[src/rtl/mux_serializer_pkg.sv]
// Shared widths and FSM encodings for the parallel-to-serial sender.
package mux_serializer_pkg;
  localparam int DATA_W = 8;
  localparam int SEL_W  = 3;

  localparam logic ST_IDLE  = 1'b0;
  localparam logic ST_SHIFT = 1'b1;
endpackage

[src/rtl/mux_serializer_multiplex.sv]
// 8:1 bit selector; picks In[Sel] combinationally.
module multiplex
  import mux_serializer_pkg::*;
(
  input  logic [DATA_W-1:0] In,
  input  logic [SEL_W-1:0]  Sel,
  output logic              Out
);
  assign Out = In[Sel];
endmodule

[src/rtl/mux_serializer.sv]
// Parallel-to-serial sender: latches a word, then walks the multiplex select
// through all eight bits, holding each for CLKS_PER_BIT clocks.
module mux_serializer
  import mux_serializer_pkg::*;
#(
  parameter int CLKS_PER_BIT = 1,
  parameter int MSB_FIRST    = 0
) (
  input  logic              clk,
  input  logic              rst_n,
  input  logic [DATA_W-1:0] In_data,
  input  logic              In_valid,
  output logic              In_ready,
  output logic [SEL_W-1:0]  Sel,
  output logic              Ser_out,
  output logic              Ser_valid,
  output logic              Frame_start,
  output logic              Frame_done,
  output logic              Busy
);
  localparam int DIV_W = $clog2(CLKS_PER_BIT + 1);
  localparam logic [DIV_W-1:0] DIV_LAST  = DIV_W'(CLKS_PER_BIT - 1);
  localparam logic [SEL_W-1:0] SEL_START = (MSB_FIRST != 0) ? 3'd7 : 3'd0;

  logic              state_q, state_d;
  logic [DATA_W-1:0] hold_q, hold_d;
  logic [SEL_W-1:0]  sel_q, sel_d;
  logic [DIV_W-1:0]  div_q, div_d;
  logic [2:0]        cnt_q, cnt_d;
  logic              mux_out;
  logic              div_tc;
  logic              handshake;

  multiplex u_mux (
    .In  (hold_q),
    .Sel (sel_q),
    .Out (mux_out)
  );

  assign div_tc      = (div_q == DIV_LAST);
  assign Busy        = (state_q == ST_SHIFT);
  assign Ser_valid   = Busy;
  assign Ser_out     = Busy & mux_out;
  assign Frame_start = Busy && (cnt_q == 3'd0) && (div_q == '0);
  assign Frame_done  = Busy && (cnt_q == 3'd7) && div_tc;
  // Reset holds In_ready low even though the state already reads IDLE.
  assign In_ready    = rst_n & ((state_q == ST_IDLE) | Frame_done);
  assign handshake   = In_valid & In_ready;
  assign Sel         = sel_q;

  always_comb begin
    state_d = state_q;
    hold_d  = hold_q;
    sel_d   = sel_q;
    div_d   = div_q;
    cnt_d   = cnt_q;
    if (state_q == ST_IDLE) begin
      if (handshake) begin
        state_d = ST_SHIFT;
        hold_d  = In_data;
        sel_d   = SEL_START;
        div_d   = '0;
        cnt_d   = 3'd0;
      end
    end else if (div_tc) begin
      div_d = '0;
      if (cnt_q == 3'd7) begin
        sel_d = SEL_START;
        cnt_d = 3'd0;
        if (handshake) begin
          hold_d = In_data;
        end else begin
          state_d = ST_IDLE;
        end
      end else begin
        sel_d = (MSB_FIRST != 0) ? sel_q - 3'd1 : sel_q + 3'd1;
        cnt_d = cnt_q + 3'd1;
      end
    end else begin
      div_d = div_q + 1'b1;
    end
  end

  always_ff @(posedge clk or negedge rst_n) begin
    if (!rst_n) begin
      state_q <= ST_IDLE;
      hold_q  <= '0;
      sel_q   <= SEL_START;
      div_q   <= '0;
      cnt_q   <= 3'd0;
    end else begin
      state_q <= state_d;
      hold_q  <= hold_d;
      sel_q   <= sel_d;
      div_q   <= div_d;
      cnt_q   <= cnt_d;
    end
  end
endmodule
[config.mk]
export PLATFORM = ihp-sg13g2
export DESIGN_NAME = mux_serializer
export DESIGN_NICKNAME = d
export VERILOG_FILES = /design/src/rtl/mux_serializer_pkg.sv /design/src/rtl/mux_serializer_multiplex.sv /design/src/rtl/mux_serializer.sv
export SDC_FILE = /design/constraint.sdc
export NUM_CORES = 1
export LEC_CHECK = 0
export BUFFER_PORTS_ARGS = -buffer_cell sg13g2_buf_2
export CAP_MARGIN = 0
export CELL_PAD_IN_SITES_DETAIL_PLACEMENT = 2
export CELL_PAD_IN_SITES_GLOBAL_PLACEMENT = 2
export CORE_AREA = 25 25 88 91
export CTS_CLUSTER_SIZE = 7
export DETAILED_ROUTE_END_ITERATION = 8
export DIE_AREA = 0 0 113 116
export PLACE_DENSITY_LB_ADDON = 0.1
export SLEW_MARGIN = 20
export SYNTH_ARGS = -nofsm -noshare
export SYNTH_HDL_FRONTEND = slang
export SYNTH_SLANG_ARGS = --single-unit
[constraint.sdc]
create_clock -name clk -period 1.3 [get_ports clk]
set_clock_uncertainty 0.2 [all_clocks]
set_input_delay 0.065 -clock clk [delete_from_list [all_inputs] [get_ports clk]]
set_output_delay 0.065 -clock clk [all_outputs]
set_load 0.02 [all_outputs]
==> out/results.ini, run 1 <==
[clock_network]
insertion_delay_ns=0.19
cts_tree=built
cts_max_level=2
cts.path.max_buffers=2
cts.clk_slew.worst_paths_ns=0.05
cts.sinks=15
clockRootBuffer=buf_2
cts_made_buffers=5

[setup_path]
cp-end-kind=primary output
crit_path_max_fanout=7
crit_chain=mux4_1 > nor2b_1 > nor3_1 > buf_2
startpoint_type=register
critPathMaxStageDelay_ns=0.29
rrSetupSlack_ns=0.11
required_ns=1.03
arrival_ns=0.96
cpMaxStageDelayCell=dfrbpq_1
critical_path_class=reg2out

[status]
outcome=finished clean

[floorplanning]
dieArea_um2=13100
die_w_um=113
fp-row-count=17
initial_utilization_pct=32.3
die_h_um=116
io_pins=20
core_um2=4010
taps=0

[yosys]
yosysWarnings=1
yosys.cell_types.count=22
synth-seq-cells=15
yosysSeqAreaShare_pct=56.8
syn_inst=63
syn-mean-instance-area_um2=20.5
synth_nets=74
syn_area_um2=1290

[cells_and_area]
seqCellArea_um2=738
num_antenna_cells=0
nets=115
final_cell_mix=24 x buf_2, 13 x dfrbpq_1, 10 x mux2_1, 10 x dlygate4sd3_1, 8 x nand2_1
n_fill_cell=270
multi_input_comb_area_um2=535
mostFrequentLayoutCell=buf_2
fin_cells=103
layout-drive-gt1-share_pct=26.2
syn_to_final_growth_pct=33.0

[timing]
drv_fanout=0
hold_violations=0
tns_ns=0
fmax_ghz=0.817
min_period_over_period_pct=94.1
tightestPinTransition_ns=0.281
min_period_ns=1.22
finalSetupViolCount=0
rsz0062_at_grt=yes
slew_headroom_pct=88.8
drv_slew=0

[global_route]
grt_max_degree=9
grt_pass1_vias=653
groute.usage.overall_pct=3.58
antenna_found_initial=0
grt_use_metal2_pct=9.28
top_usage_layer=Metal2
grt-ovfl-total=0
grt_pass1_wl_um=4790
metal3_usage_pct=5.40
metal4_usage_pct=0

[pwr]
power.density_nw_per_um2=1140
power_mw=1.97
ir_worst_vdd_mv=8.54
power_leakage_nw=150

[placement]
dp_cells=86
hpwlAfterDp_um=2280
io_buffer_count=19
place.gp.congestion=0.488

[drt]
via_per_inst=5.41
drtIter0Drc=47
wl_per_cell_um=29.4
finalWirelength_um=3020
vias=557
ant_nets=0
drc=0
dr.pass1.iters=4

[flow_run]
timing.max_cap.violations=0

[worst_hold_path]
hold_path_class=reg2reg

[registers in the layout, indices dropped and copies added, names as in the netlist]
register,count
Sel,3
cnt_q,3
Busy,1
hold_q,8
[logic make-up (layout without fill, tap and decap cells)]
family	count (synthesis)	after routing	share of synthesized area (%)
AND/OR/NAND/NOR	22	22	14.6
flip-flops	15	15	56.8
multiplexers	11	11	17.0
AO/OA/AOI/OAI	9	9	7.57
buffers and inverters	4	44	1.82
XOR/XNOR	2	2	2.24
[timing repair]
| item | CTS | global route |
|---|---|---|
| endpoints found under the setup margin | 0 | 2 |
| hold buffers | 10 | 0 |
| endpoints found under the hold margin | 11 | 0 |
| setup buffers | 0 | 1 |
| gates resized for setup | 0 | 2 |
[synthesized netlist by cell type]
library cell / instances / area share, %
a21oi_1: 1 / 0.70
nand4_1: 2 / 1.7
o21ai_1: 4 / 2.8
a21o_1: 1 / 0.98
nor2_1: 1 / 0.56
nand2b_1: 2 / 1.4
xor2_1: 1 / 1.1
and2_1: 3 / 2.1
nor4_1: 1 / 0.84
inv_1: 3 / 1.3
nor2b_1: 1 / 0.70
a221oi_1: 1 / 1.1
a22oi_1: 1 / 0.84
mux4_1: 1 / 2.9
xnor2_1: 1 / 1.1
nor3_1: 2 / 1.4
nand2_1: 8 / 4.5
buf_1: 1 / 0.56
nand3_1: 2 / 1.4
mux2_1: 10 / 14
a21oi_2: 1 / 1.1
dfrbpq_1: 15 / 57
[routing by layer]
metal | routed length (µm) | up-vias
Metal4 | 34 | 0
Metal1 | - | 316
Metal3 | 1280 | 2
Metal5 | 0 | -
Metal2 | 1710 | 239
[power by group]
group          internal, mW  switching, mW
Combinational         0.362          0.320
Clock                0.0784          0.112
Sequential            0.950          0.146
Total                  1.39          0.579
[through the flow]
step	hold WS, ns	setup slack, ns	util [%]	cell area, µm²
6_report	0.113	0.0763	42.9	1720
4_1_cts	0.126	0.0114	42.6	1710
3_5_place_dp	0.0569	0.128	37.3	1500
2_1_floorplan	-0.0380	0.166	-	1290
3_3_place_gp	0.0531	0.143	37.3	1500
5_1_grt	0.134	-0.0370	42.9	1720
[cell type report]
class | count | area share (%)
sequential | 15 | 42.9
multi-input combinational | 44 | 31.1
timing repair buffer | 35 | 22.0
clock buffer | 5 | 2.64
inverter | 3 | 0.949
clock inverter | 1 | 0.316
[path summary, 6_finish.rpt]
path                           from         to  cells after the start
max                          Sel[2]    Ser_out                      4
min                        cnt_q[0]   cnt_q[0]                      1
max reg2reg                cnt_q[2]  hold_q[6]                      4
min reg2reg                cnt_q[0]   cnt_q[0]                      1
max in group asynchronous     rst_n  hold_q[1]                      4
min in group asynchronous     rst_n       Busy                      2
[critical path, delay by kind of cell (launching register included)]
family | cells | cell delay, ns
buf+inv | 1 | 0.10
mux | 1 | 0.27
flops | 1 | 0.29
simple gates | 2 | 0.11
Note: power is estimated with default switching activity, not from simulation.
==> run 2: changes to the inputs <==
Settings changed: RECOVER_POWER set to 25.
==> out/results.ini, run 2 (same netlist as run 1, synthesis figures left out) <==
[status]
outcome=finished clean

[cells_and_area]
num_antenna_cells=0  ; unchanged
mostFrequentLayoutCell=buf_2
nets=115  ; unchanged
layout-drive-gt1-share_pct=25.2  ; -0.97 points
design_area_um2=1720  ; -0.11%
final_cell_mix=23 x buf_2, 13 x dfrbpq_1, 10 x mux2_1, 10 x dlygate4sd3_1, 8 x nand2_1
syn_to_final_growth_pct=32.8
largest-register=hold_q
largest_register_ffs=8  ; unchanged

[placement]
hpwlAfterDp_um=2280  ; unchanged
place_ws_ns=0.128  ; unchanged
place_area_um2=1500  ; unchanged
io_buffer_count=19  ; unchanged
place.gp.congestion=0.488  ; unchanged

[setup_path]
critical_path_class=reg2out
crit_path_max_fanout=7  ; unchanged
cpMaxStageDelayCell=dfrbpq_1
arrival_ns=0.96  ; about the same
required_ns=1.03  ; about the same
critPathMaxStageDelay_ns=0.29  ; about the same
startpoint_type=register
crit_chain=mux4_1 > nor2b_1 > nor3_1 > buf_2
critPathLaunch=Sel[2]
worstReg2RegStart=cnt_q[2]
cp-end-kind=primary output

[clock_network]
insertion_delay_ns=0.19  ; about the same
cts.path.max_buffers=2  ; unchanged
cts.sinks=15  ; unchanged
clockRootBuffer=buf_2
cts.clk_slew.worst_paths_ns=0.05  ; about the same
cts_made_buffers=5  ; unchanged
cts_tree=built
cts_max_level=2  ; unchanged

[timing]
finalSetupViolCount=0  ; unchanged
hold_violations=0  ; unchanged
tightestPinTransition_ns=0.281  ; +0.000183 ns
rsz0062_at_grt=yes
min_period_ns=1.22  ; -0.00000830 ns
fmax_ghz=0.817  ; about the same
min_period_over_period_pct=94.1  ; about the same
drv_slew=0  ; unchanged
hold_ws_ns=0.113  ; unchanged
slew_headroom_pct=88.8  ; about the same
drv_fanout=0  ; unchanged
post-route-worst-setup-slack_ns=0.0763  ; +0.00000830 ns

[pwr]
ir_worst_vdd_mv=8.54  ; about the same
power_leakage_nw=150  ; +0.21%
power.density_nw_per_um2=1140  ; about the same
power_mw=1.97  ; -0.15%

[global_route]
grt-ovfl-total=0  ; unchanged
grt_max_degree=9  ; unchanged
antenna_found_initial=0  ; unchanged
groute.usage.overall_pct=3.58  ; unchanged
grt_pass1_wl_um=4790  ; unchanged
grt_pass1_vias=653  ; unchanged

[worst_hold_path]
hold_path_class=reg2reg
hp-start=cnt_q[0]

[drt]
drtIter0Drc=47  ; unchanged
vias=557  ; unchanged
via_per_inst=5.41  ; unchanged
ant_nets=0  ; unchanged
drc=0  ; unchanged
dr.pass1.iters=4  ; unchanged
wl_per_cell_um=29.4  ; about the same
finalWirelength_um=3030  ; about the same

[floorplanning]
io_pins=20  ; unchanged
initial_utilization_pct=32.3  ; unchanged
core_um2=4010  ; unchanged
die_h_um=116  ; unchanged
taps=0  ; unchanged
die_w_um=113  ; unchanged
dieArea_um2=13100  ; unchanged
fp-row-count=17  ; unchanged

[flow_run]
timing.max_cap.violations=0  ; unchanged

==> run 2: changes by cell type in the layout (fill, tap and decap cells not counted) <==
cell	before	now
buf_2	24	23
buf_1	6	7
==> run 2: path summary, 6_finish.rpt <==
check                                 end  slack [ns]  depth (start not counted)
worst min-delay path             cnt_q[0]        0.11                          1
min in group asynchronous            Busy        0.23                          2
worst max register to register  hold_q[6]        0.11                          4
worst min register to register   cnt_q[0]        0.11                          1
worst max-delay path              Ser_out        0.08                          4
max in group asynchronous       hold_q[1]        0.11                          4
==> run 2: stage by stage <==
step / std cells / util, % / TNS [ns]
final: 103 / 42.9 / 0
after floorplan: 63 / - / 0
after CTS: 102 / 42.6 / 0
after global placement: 86 / 37.3 / 0
after detailed placement: 86 / 37.3 / 0
after global routing: 103 / 42.9 / -0.0737
==> run 2: timing repair <==
item,4_1_cts,5_1_grt
endpoints found under the setup margin,0,2
setup buffers,0,1
hold buffers,10,0
endpoints found under the hold margin,11,0
resized for setup,0,2
==> run 2: critical path, delay by kind of cell, from the launching register on <==
kind / cells / cell delay [ns]
buffers and inverters: 1 / 0.10
DFF: 1 / 0.29
and+or+nand+nor: 2 / 0.11
muxes: 1 / 0.27
==> run 2: routing by layer <==
| layer | GRT usage, % | wire length (µm) | part of all wire (%) | vias up |
|---|---|---|---|---|
| Metal1 | - | - | - | 316 |
| Metal2 | 9.28 | 1710 | 57 | 239 |
| Metal3 | 5.40 | 1280 | 42 | 2 |
| Metal4 | 0 | 34 | 1.1 | 0 |
| Metal5 | 0 | 0 | 0 | - |
==> run 2: where the power goes <==
part | switching [mW] | internal, mW
combinational | 0.320 | 0.359
clock | 0.112 | 0.0784
sequential | 0.146 | 0.950
==> run 2: final cells by class <==
type,instances,area [µm²]
inverter,3,16.3
clock inverter,1,5.44
timing repair buffer,35,377
clock buffer,5,45.4
fill,269,2290
multi-input combinational,44,535
sequential,15,738
